--- src/rtl/reglist_seq_if.sv ---
// Handshake/bus bundle for the LDM/STM register-list sequencer.
// The abort ports exist only when REGLIST_SEQ_ABORT_EN is defined.
interface reglist_seq_if #(
  parameter int BITWIDTH = 32
);
  logic                start;
  logic [15:0]         reglist;
  logic [BITWIDTH-1:0] base;
  logic                up;
  logic                pre;
  logic                busy;
  logic [3:0]          addr;
  logic [BITWIDTH-1:0] mem_addr;
  logic                xfer_valid;
  logic                xfer_ready;
  logic                last;
  logic                done;
  logic [BITWIDTH-1:0] wb_addr;
  logic [4:0]          count;
`ifdef REGLIST_SEQ_ABORT_EN
  logic                abort;
  logic                aborted;

  modport master (
    output start, reglist, base, up, pre, xfer_ready, abort,
    input  busy, addr, mem_addr, xfer_valid, last, done, wb_addr, count, aborted
  );
  modport slave (
    input  start, reglist, base, up, pre, xfer_ready, abort,
    output busy, addr, mem_addr, xfer_valid, last, done, wb_addr, count, aborted
  );
`else
  modport master (
    output start, reglist, base, up, pre, xfer_ready,
    input  busy, addr, mem_addr, xfer_valid, last, done, wb_addr, count
  );
  modport slave (
    input  start, reglist, base, up, pre, xfer_ready,
    output busy, addr, mem_addr, xfer_valid, last, done, wb_addr, count
  );
`endif
endinterface

--- src/rtl/reglist_seq.sv ---
// Register-list sequencer: walks a 16-bit list lowest-first, one register per beat,
// producing read-mux select, beat address and writeback base. Optional: REGLIST_SEQ_ABORT_EN.
module reglist_seq #(
  parameter int BITWIDTH = 32
) (
  input  logic          clk,
  input  logic          rst_n,
  reglist_seq_if.slave  bus
);

  typedef enum logic [1:0] {IDLE, RUN, DN} state_t;

  state_t              state, state_nxt;
  logic [15:0]         mask;
  logic [BITWIDTH-1:0] mem_addr_q;
  logic [BITWIDTH-1:0] wb_addr_q;
  logic [4:0]          count_q;
  logic [4:0]          pc;
  logic [BITWIDTH-1:0] cnt4;
  logic [BITWIDTH-1:0] start_addr;
  logic [BITWIDTH-1:0] wb_nxt;
  logic                run;
  logic                hs;
  logic                last_int;
  logic                abort_req;

  function automatic logic [4:0] popcount16(input logic [15:0] v);
    logic [4:0] c;
    c = '0;
    for (int i = 0; i < 16; i++) c = c + {4'd0, v[i]};
    return c;
  endfunction

  function automatic logic [3:0] lowest_idx(input logic [15:0] v);
    logic [3:0] r;
    r = '0;
    for (int i = 15; i >= 0; i--) if (v[i]) r = 4'(i);
    return r;
  endfunction

  assign run      = (state == RUN);
  assign hs       = run && bus.xfer_ready;
  assign last_int = run && ((mask & (mask - 16'd1)) == 16'd0);

`ifdef REGLIST_SEQ_ABORT_EN
  assign abort_req = run && bus.abort;
  logic aborted_q;
  always_ff @(posedge clk or negedge rst_n) begin
    if (!rst_n) aborted_q <= 1'b0;
    else        aborted_q <= abort_req;
  end
  assign bus.aborted = aborted_q;
`else
  assign abort_req = 1'b0;
`endif

  // Start-address and writeback arithmetic, evaluated from the START-cycle inputs
  always_comb begin
    pc   = popcount16(bus.reglist);
    cnt4 = {{(BITWIDTH-7){1'b0}}, pc, 2'b00};
    case ({bus.up, bus.pre})
      2'b10:   start_addr = bus.base;
      2'b11:   start_addr = bus.base + BITWIDTH'(4);
      2'b00:   start_addr = bus.base - cnt4 + BITWIDTH'(4);
      default: start_addr = bus.base - cnt4;
    endcase
    wb_nxt = bus.up ? (bus.base + cnt4) : (bus.base - cnt4);
  end

  always_ff @(posedge clk or negedge rst_n) begin
    if (!rst_n) state <= IDLE;
    else        state <= state_nxt;
  end

  always_comb begin
    state_nxt = state;
    case (state)
      IDLE: if (bus.start) state_nxt = (bus.reglist != 16'd0) ? RUN : DN;
      RUN:  if (abort_req || (hs && last_int)) state_nxt = DN;
      DN:   state_nxt = IDLE;
      default: state_nxt = IDLE;
    endcase
  end

  always_ff @(posedge clk or negedge rst_n) begin
    if (!rst_n) begin
      mask       <= '0;
      mem_addr_q <= '0;
      wb_addr_q  <= '0;
      count_q    <= '0;
    end else if (state == IDLE && bus.start) begin
      mask       <= bus.reglist;
      mem_addr_q <= start_addr;
      wb_addr_q  <= wb_nxt;
      count_q    <= pc;
    end else if (abort_req) begin
      mask       <= '0;
    end else if (hs) begin
      mask       <= mask & (mask - 16'd1);
      mem_addr_q <= mem_addr_q + BITWIDTH'(4);
    end
  end

  // Outputs decoded from registered state only
  assign bus.busy       = (state != IDLE);
  assign bus.xfer_valid = run;
  assign bus.addr       = run ? lowest_idx(mask) : 4'd0;
  assign bus.mem_addr   = run ? mem_addr_q : '0;
  assign bus.last       = last_int;
  assign bus.done       = (state == DN);
  assign bus.wb_addr    = wb_addr_q;
  assign bus.count      = count_q;

endmodule

--- src/flat_wrapper.sv ---
// flat-port wrapper written by rule: the top's interface ports become plain ports
module reglist_seq_flat 
#(
  parameter int BITWIDTH = 32
)
  (clk, rst_n, bus_start, bus_reglist, bus_base, bus_up, bus_pre, bus_xfer_ready, bus_busy, bus_addr, bus_mem_addr, bus_xfer_valid, bus_last, bus_done, bus_wb_addr, bus_count);
  reglist_seq_if #(.BITWIDTH(BITWIDTH)) bus_i ();
  input  logic clk;
  input  logic rst_n;
  input wire logic [$bits(bus_i.start)-1:0] bus_start;
  input wire logic [$bits(bus_i.reglist)-1:0] bus_reglist;
  input wire logic [$bits(bus_i.base)-1:0] bus_base;
  input wire logic [$bits(bus_i.up)-1:0] bus_up;
  input wire logic [$bits(bus_i.pre)-1:0] bus_pre;
  input wire logic [$bits(bus_i.xfer_ready)-1:0] bus_xfer_ready;
  output wire logic [$bits(bus_i.busy)-1:0] bus_busy;
  output wire logic [$bits(bus_i.addr)-1:0] bus_addr;
  output wire logic [$bits(bus_i.mem_addr)-1:0] bus_mem_addr;
  output wire logic [$bits(bus_i.xfer_valid)-1:0] bus_xfer_valid;
  output wire logic [$bits(bus_i.last)-1:0] bus_last;
  output wire logic [$bits(bus_i.done)-1:0] bus_done;
  output wire logic [$bits(bus_i.wb_addr)-1:0] bus_wb_addr;
  output wire logic [$bits(bus_i.count)-1:0] bus_count;
  assign bus_i.start = bus_start;
  assign bus_i.reglist = bus_reglist;
  assign bus_i.base = bus_base;
  assign bus_i.up = bus_up;
  assign bus_i.pre = bus_pre;
  assign bus_i.xfer_ready = bus_xfer_ready;
  assign bus_busy = bus_i.busy;
  assign bus_addr = bus_i.addr;
  assign bus_mem_addr = bus_i.mem_addr;
  assign bus_xfer_valid = bus_i.xfer_valid;
  assign bus_last = bus_i.last;
  assign bus_done = bus_i.done;
  assign bus_wb_addr = bus_i.wb_addr;
  assign bus_count = bus_i.count;
  reglist_seq #(.BITWIDTH(BITWIDTH)) u_core (.clk(clk), .rst_n(rst_n), .bus(bus_i));
endmodule
--- config.mk ---
export PLATFORM = ihp-sg13g2
export DESIGN_NAME = reglist_seq_flat
export DESIGN_NICKNAME = d
export VERILOG_FILES = /design/src/rtl/reglist_seq_if.sv /design/src/rtl/reglist_seq.sv /design/src/flat_wrapper.sv
export SDC_FILE = /design/constraint.sdc
export NUM_CORES = 1
export LEC_CHECK = 0
export ABC_AREA = 1
export BUFFER_PORTS_ARGS = -buffer_cell sg13g2_buf_2
export CAP_MARGIN = 20
export CORE_ASPECT_RATIO = 1.1
export CORE_MARGIN = 20
export CORE_UTILIZATION = 45
export CTS_BUF_LIST = sg13g2_buf_4
export DETAILED_ROUTE_END_ITERATION = 10
export PLACE_DENSITY_LB_ADDON = 0.15
export REMOVE_ABC_BUFFERS = 1
export SYNTH_ARGS = -nofsm -noshare
export SYNTH_HDL_FRONTEND = slang
export SYNTH_SLANG_ARGS = --single-unit
--- constraint.sdc ---
create_clock -name clk -period 5.9 [get_ports clk]
set_input_delay 1.18 -clock clk [delete_from_list [all_inputs] [get_ports clk]]
set_output_delay 1.18 -clock clk [all_outputs]
set_load 0.05 [all_outputs]
After elaboration in Yosys (flattened, before gate mapping):

Index checks and enable logic that the tools add are counted.

* bits of input ports: 54
* flip-flop bits (word level): 87
* word-level logic and storage cells: 72
* output and inout bits: 77

* reductions and logical operators: 11
* multiplexer cells: 28
* bitwise gates (word level): 1
* equal/unequal tests: 6
* add/sub/neg operators: 21

Operators by type and width (number)
* $mux 32: 4
* $add 32x3->32 const B: 3
* $pmux 32 s3: 1
* $add 5x1->5: 14
* $mux 4: 17
* $add 32x7->32: 1
* $mux 16: 2
* $sub 32x7->32: 1
* $and 16x16->16: 1
* $logic_not 16->1: 1
* $reduce_bool 16->1: 1
* $sub 16x1->16 const B: 1
* $eq 2x2->1 const B: 3
* $mux 2: 3
* $logic_and 1x1->1: 4
* $logic_not 2->1: 2
* $ne 2x2->1 const B: 2
* $pmux 2 s2: 1
* $reduce_bool 2->1: 2
* $add 1x1->2: 1
* $eq 2x1->1 const B: 1
* $reduce_and 2->1: 1

Depth between registers and ports, before layout:

Gate-level depths: netlist of the first run.

* depth after elaboration: 19
* gate-level depth with buffers: 55

Worst setup path before layout of the first run:

No wires, ideal clock.

* path kind: input-to-reg
* start: input port bus_reglist[1]
* end: register u_core.mem_addr_q[31]
* required time: 5782 ps
* buffers on the path: 1
* arrival: 5157 ps
* stages on the path: 43
* slack: 626 ps
* path through: inv_1 > nand2_2 > nand3_1 > nand2_2 > nor2_2 > nand2_2 > inv_2 > o21ai_1 > xnor2_1 > xnor2_1 > xnor2_1 > xor2_1 > xnor2_1 > nor2b_2 > nor2_1 > nor2_2 > nand2_2 > nand2_2 > [7 not listed] > nand4_1 > nor3_2 > nand4_1 > nor3_2 > nand2_2 > nor2_2 > nand4_1 > nand2_1 > a21oi_2 > nor2_1 > inv_1 > nor3_1 > nand3_1 > nand2_1 > nand2_1 > nand2_1 > nand2_2 > nand2_1

* word-level cells in the longest chain between the ends: 19

RTL lines
* start: declaration: line flat_wrapper.sv:11 `input wire logic [$bits(bus_i.reglist)-1:0] bus_reglist;`
* $add 1x1->2 *: line reglist_seq.sv:30 `for (int i = 0; i < 16; i++) c = c + {4'd0, v[i]};`
* $add 5x1->5 * (14 in series): line reglist_seq.sv:30
* $sub 32x7->32 *: line reglist_seq.sv:64, reglist_seq.sv:65
* $add 32x3->32: line reglist_seq.sv:64 `2'b00: start_addr = bus.base - cnt4 + BITWIDTH'(4);`
* $pmux 32 s3 *: line reglist_seq.sv:61 `case ({bus.up, bus.pre})`
* $mux 32 *: line reglist_seq.sv:91 `end else if (state == IDLE && bus.start) begin`
* end signal: assignment: line reglist_seq.sv:93 `mem_addr_q <= start_addr;`
* end signal: assignment: line reglist_seq.sv:100 `mem_addr_q <= mem_addr_q + BITWIDTH'(4);`
* end: declaration: line reglist_seq.sv:15 `logic [BITWIDTH-1:0] mem_addr_q;`

Every way passes the cells marked *; elsewhere a longest branch is shown, timed or not.
A chain may end at the register's enable or synchronous reset.

Final worst setup path of the first run:

* start: input port bus_reglist[1]
* end: register u_core.mem_addr_q[29]

The elaborated chain is that of the path after synthesis.

==> results.json, run 1 <==
{
  "power.density_nw_per_um2": 193,
  "cts_sinks": 87,
  "post-route-period-util_pct": 94.3,
  "swShare_pct": 42.5,
  "cp_data_arrival_time_ns": 5.75,
  "ys.flop_type": "dfrbpq_1",
  "setup_viol": 0,
  "dr.pass1.iters": 5,
  "slew_headroom_pct": 86.1,
  "grt_max_degree": 17,
  "core_um2": 30600,
  "htreeDepth": 4,
  "cp-start-kind": "input port",
  "synthXorXnorAreaFrac_pct": 5.96,
  "drv_fanout": 1,
  "cts_hold_buf": 0,
  "ios": 131,
  "track_usage_pct": 9.22,
  "hold_viol_final": 0,
  "tns_ns": 0,
  "dieWidth_um": 209,
  "ys.warnings.count": 1,
  "hold_class": "flip-flop to flip-flop",
  "globalRouteOverflowTotal": 0,
  "root_buffer": "buf_4",
  "grt_pass1_vias": 8405,
  "drt_wl_total_um": 32700,
  "crit_slowest_cell": "xor2_1",
  "hpwl_um": 26700,
  "cts_tree": "built",
  "synth_top_cells_by_count": "nand2_1 (227), inv_1 (172), nor2_1 (135)",
  "n_fill_cell": 1961,
  "vias_per_cell": 5.79,
  "crit_required_ns": 6.08,
  "layout-drive-gt1-share_pct": 15.4,
  "min_period_ns": 5.56,
  "critical_path_class": "input port to flip-flop",
  "synth_cell_types": 33,
  "path_common_cell": "nand2_2",
  "placed_cell_area_um2": 15500,
  "clk_pin_slew_ns": 0.05,
  "clockPowerShare_pct": 8.4,
  "synth_comb_area_leader": "simple AND/OR/NAND/NOR gates",
  "avgSynthCellArea_um2": 11.3,
  "p_int_w": 0.00178,
  "combPwrFrac_pct": 50.6,
  "metal4WireLength_um": 572,
  "rows": 48,
  "ir_drop_mv": 2.16,
  "seqCellArea_um2": 4260,
  "clock_latency_ns": 0.31,
  "maxCapViolCount": 0,
  "yosysSeqAreaShare_pct": 30.2,
  "start_util_pct": 46.2,
  "nWellTaps": 0,
  "vias": 8403,
  "grt_first_pass_wirelength_um": 51400,
  "synth_area_leaders": "dfrbpq_1 (30%), nand2_1 (12%), o21ai_1 (7.7%), nor2_1 (6.9%), inv_1 (6.6%)",
  "crit_fanout": 6,
  "synth_cells": 1244,
  "wl_per_cell_um": 22.5,
  "total_power_w": 0.00309,
  "fmax_ghz": 0.180,
  "leakage_nw": 951,
  "drc": 0,
  "synthSimpleGateAreaFrac_pct": 35.0,
  "cts_inserted_buffers": 17,
  "yosysTopAreaCell": "dfrbpq_1",
  "fin_area_um2": 16000,
  "synthMuxAreaShare_pct": 0.257,
  "die_y_um": 226,
  "synth.top_cell.area_share_pct": 30.2,
  "io_buffer_count": 130,
  "violations": "max-fanout violations",
  "ys_ff_latch": 87,
  "syn-cell-area_um2": 14100,
  "outcome": "finished with violations",
  "drv_slew": 0,
  "top_layer_used": "Metal5",
  "pwr-share-seq_pct": 40.9,
  "worst_slew_pin_slew_ns": 0.348,
  "n_antenna_cell": 0,
  "antenna_found_initial": 0,
  "wl_metal3_um": 14800,
  "wl_metal2_um": 17300,
  "first_iter_violations": 456,
  "fin_nets": 1498,
  "rsz0062_at_grt": "yes",
  "die-area_um2": 47200,
  "critPathCaptureType": "flip-flop",
  "area_delta_synth_final_pct": 13.4,
  "synth.most_common_cell": "nand2_1",
  "antenna_left": 0,
  "clock_skew_ns": 0.00655,
  "synth_compound_area_share_pct": 18.5,
  "p_sw_w": 0.00131,
  "multiInputGateArea_um2": 8490,
  "critical_path.max_stage_delay_ns": 0.17,
  "gp_congestion": 0.542,
  "clock_path_buffers": 2
}
what timing repair did:
item | 4_1_cts | 5_1_grt
resized for setup | 0 | 10
setup buffers | 0 | 15
setup endpoints to repair | 0 | 13
worst max-delay path, delay by kind of cell:
kind	cells	cell delay, ns
and+or+nand+nor	28	2.50
xor gates and xnor gates	7	1.00
buffers and inverters	9	0.78
AOI/OAI and AO/OA	3	0.28
cells by family (layout without fill, tap and decap cells):
family,after synthesis,count (layout)
and+or+nand+nor,594,594
AOI/OAI and AO/OA,267,267
buffers and inverters,236,443
DFF,87,87
xor gates and xnor gates,58,58
muxes,2,2
cells in the final DEF (no fill, tap or decap), drive strengths merged:
| master | synthesis | routed |
|---|---|---|
| mux2 | 2 | 2 |
| nand2 | 258 | 258 |
| dfrbpq | 87 | 87 |
| o21ai | 120 | 120 |
| nand3 | 86 | 86 |
| a221oi | 11 | 11 |
| and3 | 1 | 1 |
| a22oi | 12 | 12 |
| xnor2 | 57 | 57 |
| inv | 176 | 185 |
| or2 | 1 | 1 |
| xor2 | 1 | 1 |
| a21oi | 102 | 102 |
| and2 | 5 | 5 |
| or3 | 1 | 1 |
| buf | 60 | 258 |
| nand2b | 30 | 30 |
| a21o | 22 | 22 |
| nand3b | 4 | 4 |
| nor2 | 146 | 146 |
| nor4 | 3 | 3 |
| nor2b | 11 | 11 |
| nor3 | 30 | 30 |
| nand4 | 18 | 18 |
sequential cells by signal (all words and copies together), names as in the netlist:
name,count
u_core.state,2
u_core.mask,16
u_core.mem_addr_q,32
u_core.bus.wb_addr,32
u_core.bus.count,5
path summary, 6_finish.rpt:
check | start | to | slack [ns] | cells past startpoint
max | bus_reglist[1] | u_core.mem_addr_q[29] | 0.34 | 47
min | u_core.bus.wb_addr[31] | u_core.bus.wb_addr[31] | 0.29 | 2
max reg2reg | u_core.mem_addr_q[2] | u_core.mem_addr_q[31] | 1.81 | 35
min reg2reg | u_core.bus.wb_addr[31] | u_core.bus.wb_addr[31] | 0.29 | 2
max in group asynchronous | rst_n | u_core.bus.count[1] | 3.96 | 4
min in group asynchronous | rst_n | u_core.bus.wb_addr[17] | 1.10 | 1
metrics by stage:
stage / hold WS (ns) / util [%] / std cells / setup slack, ns
4_1_cts: 0.296 / 51.8 / 1436 / 0.310
2_1_floorplan: 0.271 / - / 1184 / 0.448
6_report: 0.293 / 52.4 / 1451 / 0.336
3_5_place_dp: 0.281 / 50.8 / 1410 / 0.000134
5_1_grt: 0.320 / 52.4 / 1451 / -0.0461
3_3_place_gp: 0.278 / 50.8 / 1410 / 0.101
area by class of cell:
class,count,area share (%)
multi-input cells,921,53.0
clock inverters,9,0.306
inverters,176,6.03
repair buffers,241,12.5
flip-flops and latches,87,26.6
clock buffers,17,1.54
per-layer routing:
metal | vias up | track usage [%]
Metal5 | - | 0
Metal4 | 2 | 0
Metal3 | 120 | 14.9
Metal2 | 3793 | 22.9
Metal1 | 4488 | -
power groups by stage:
stage          combinational [W]  sequential [W]  clock [W]
6_report                 0.00156         0.00127   0.000261
5_1_grt                  0.00172         0.00128   0.000296
4_1_cts                  0.00157         0.00127   0.000271
3_5_place_dp             0.00156         0.00128          0
3_3_place_gp             0.00154         0.00127          0
2_1_floorplan           0.000934         0.00145          0
(Power assumes the default switching activity.)
==> inputs of run 2 (changes only) <==
ABC_AREA = default   (was 1)
==> run 2 against run 1 <==
Net effect:
- critical path type unchanged
- critical path depth decreased by 26
- sequential cell count unchanged
- non-clock buffer count decreased by 26
- core utilization decreased by 3.1 points
- final cell count decreased by 9.4%
- fmax increased by 8.8%
- register-to-register slack improved by 1.4 ns
- the flow still finishes with violations (max-fanout violations)
- worst setup slack improved by 0.45 ns
- cell area increased by 1.3%
- routed wire length increased by 12%
- synthesized cell count decreased by 4.7%
==> results.json, run 2 <==
{
  "outcome": "finished with violations",
  "violations": "max-fanout violations",
  "area_delta_synth_final_pct": 7.39,
  "rr_endpoint": "u_core.state[0]",
  "crit_fanout": 8,
  "cts_inserted_buffers": 17,
  "path_buf_inv": 3,
  "tns_ns": 0,
  "first_iter_violations": 432,
  "dieWidth_um": 215,
  "vias": 8559,
  "post-cts-setup-buffer-count": 0,
  "die-area_um2": 49800,
  "synth_area_leaders": "dfrbpq_1 (28%), nand2_1 (6.9%), xnor2_1 (6.9%), o21ai_1 (6.2%), nor2_1 (4.7%)",
  "hold_viol_final": 0,
  "cp_data_arrival_time_ns": 5.30,
  "dr.pass1.iters": 4,
  "maxCapViolCount": 0,
  "rows": 50,
  "path_delay_family": "simple AND/OR/NAND/NOR gates",
  "grt_first_pass_wirelength_um": 57100,
  "antenna_left": 0,
  "n_antenna_cell": 0,
  "cts_sinks": 87,
  "synth_cell_types": 37,
  "fmax_ghz": 0.196,
  "cp-start-kind": "input port",
  "crit_required_ns": 6.09,
  "layout-drive-gt1-share_pct": 12.2,
  "yosysTopAreaCell": "dfrbpq_1",
  "min_period_ns": 5.11,
  "yosysSeqAreaShare_pct": 28.2,
  "worst_slew_pin_slew_ns": 0.486,
  "clock_path_buffers": 2,
  "gp_congestion": 0.515,
  "fin_nets": 1362,
  "ys_ff_latch": 87,
  "track_usage_pct": 9.81,
  "io_buffer_count": 130,
  "critical_path.max_stage_delay_ns": 0.39,
  "grt_pass1_vias": 8611,
  "grt_max_degree": 17,
  "cts_hold_buf": 0,
  "hold_class": "flip-flop to flip-flop",
  "setup_viol": 0,
  "reg2regPathDepth": 15,
  "synth_cells": 1185,
  "worst_slack_ns": 0.787,
  "drt_wl_total_um": 36800,
  "syn-cell-area_um2": 15100,
  "drc": 0,
  "path_cells": "buf_2, xor2_1, xnor2_1, xnor2_1, xnor2_1, a21o_2, nand4_1, a21o_1, nor4_2, xor2_1, a221oi_1, nand3b_1, nand4_1, and3_1, buf_1, nand4_1, buf_1, nor3_2, nand3_1, a221oi_1, a21o_1",
  "leakage_nw": 1100,
  "start_util_pct": 45.9,
  "drv_fanout": 1,
  "slew_headroom_pct": 80.6,
  "crit_slowest_cell": "nand3b_1",
  "crit_path_start": "bus_reglist[4]",
  "clock_latency_ns": 0.31,
  "root_buffer": "buf_4",
  "worstHoldPathCells": 2,
  "nWellTaps": 0,
  "layout_common_cells": "nand2_1 (144), buf_2 (130), o21ai_1 (103)",
  "vias_per_cell": 6.51,
  "r2r_start": "u_core.mask[0]",
  "ys.flop_type": "dfrbpq_1",
  "cts_tree": "built",
  "core_um2": 32900,
  "drv_slew": 0,
  "final_common_cell": "nand2_1",
  "whs_endpoint": "u_core.bus.count[1]",
  "htreeDepth": 4,
  "critical_path_class": "input port to flip-flop",
  "hpwl_um": 29800,
  "wl_per_cell_um": 27.9,
  "ys.warnings.count": 1,
  "ios": 131,
  "post-route-period-util_pct": 86.7,
  "n_fill_cell": 2076,
  "synth_top_cells_by_count": "nand2_1 (144), o21ai_1 (103), nor2_1 (97)",
  "clock_skew_ns": 0.0115,
  "dpl_worst_slack_ns": 0.548,
  "antenna_found_initial": 0,
  "avgSynthCellArea_um2": 12.7,
  "power.density_nw_per_um2": 209,
  "critPathCaptureType": "flip-flop",
  "rsz0062_at_grt": "no",
  "cts_resized": 0,
  "worstHoldStart": "u_core.bus.count[1]",
  "globalRouteOverflowTotal": 0,
  "ff2ff_setup_slack_ns": 3.23,
  "clk_pin_slew_ns": 0.05,
  "synth.top_cell.area_share_pct": 28.2,
  "die_y_um": 232,
  "synth.most_common_cell": "nand2_1",
  "ir_drop_mv": 2.85
}
## run 2: cell types whose count changed in the layout (fill, tap and decap cells not counted), sizes merged, moves of 15 or more
cell   change
a21oi     -33
a22oi     +27
and2      +63
buf       -26
inv      -123
mux2      +33
nand2    -112
nand3     -46
nor2      -48
nor3      +23
nor4      +16
o21ai     -17
xnor2     +15
xor2      +40
## run 2: worst max-delay path by stage
stage | endpoint | cells past startpoint | slack (ns)
floorplan | u_core.mem_addr_q[26] | 18 | 0.91
detailed placement | u_core.mem_addr_q[28] | 21 | 0.55
global placement | u_core.mem_addr_q[28] | 21 | 0.70
finish | u_core.mem_addr_q[28] | 21 | 0.79
CTS | u_core.mem_addr_q[28] | 21 | 0.84
global route | u_core.mem_addr_q[28] | 21 | 0.41
## run 2: per-stage QoR
stage                     instances  total power [W]  area [µm²]  hold WS, ns  util [%]
after floorplan                1074          0.00260       14100        0.297         -
after global placement         1289          0.00313       15900        0.272      48.4
after detailed placement       1289          0.00314       15900        0.276      48.4
after CTS                      1315          0.00341       16200        0.292      49.3
after global routing           1315          0.00362       16200        0.304      49.3
final                          1315          0.00339       16200        0.286      49.3
## run 2: cells by family (layout without fill, tap and decap cells)
| logic type | Yosys count | in the layout | share of synthesized area [%] |
|---|---|---|---|
| buffers and inverters | 164 | 294 | 8.37 |
| muxes | 36 | 36 | 4.46 |
| and+or+nand+nor | 530 | 530 | 31.0 |
| AOI/OAI and AO/OA | 255 | 255 | 17.1 |
| xor gates and xnor gates | 113 | 113 | 10.9 |
| DFF | 87 | 87 | 28.2 |
## run 2: power by group
group | internal [W] | switching [W] | total [W]
Sequential | 0.00117 | 0.000150 | 0.00132
Clock | 0.000110 | 0.000152 | 0.000263
Combinational | 0.000613 | 0.00120 | 0.00181
## run 2: metal layers
| layer | global-route usage (%) | routed length [µm] | share of wire, % |
|---|---|---|---|
| Metal2 | 23.5 | 18700 | 51 |
| Metal3 | 16.1 | 16700 | 45 |
| Metal4 | 0.393 | 1380 | 3.7 |
| Metal5 | 0 | 0 | 0 |
## run 2: cell type report
type | instances | area (µm²) | area share [%]
inverters | 53 | 288 | 1.78
clock buffers | 17 | 247 | 1.52
clock inverters | 9 | 49.0 | 0.302
flip-flops and latches | 87 | 4260 | 26.3
repair buffers | 215 | 1800 | 11.1
multi-input cells | 934 | 9580 | 59.0
## run 2: worst reg2reg max path, stage delays in order (launching register included)
cell and delay, ns:
dfrbpq_1 0.25, nor4_1 0.41, and2_1 0.20, nand2_1 0.10, nor2_1 0.10, inv_1 0.06
nor2_1 0.16, nand2_1 0.13, nor2_1 0.16, nand3_1 0.19, nor2_1 0.15, nand2_1 0.11
a221oi_1 0.27, nand2_1 0.13, a22oi_1 0.10, inv_1 0.04
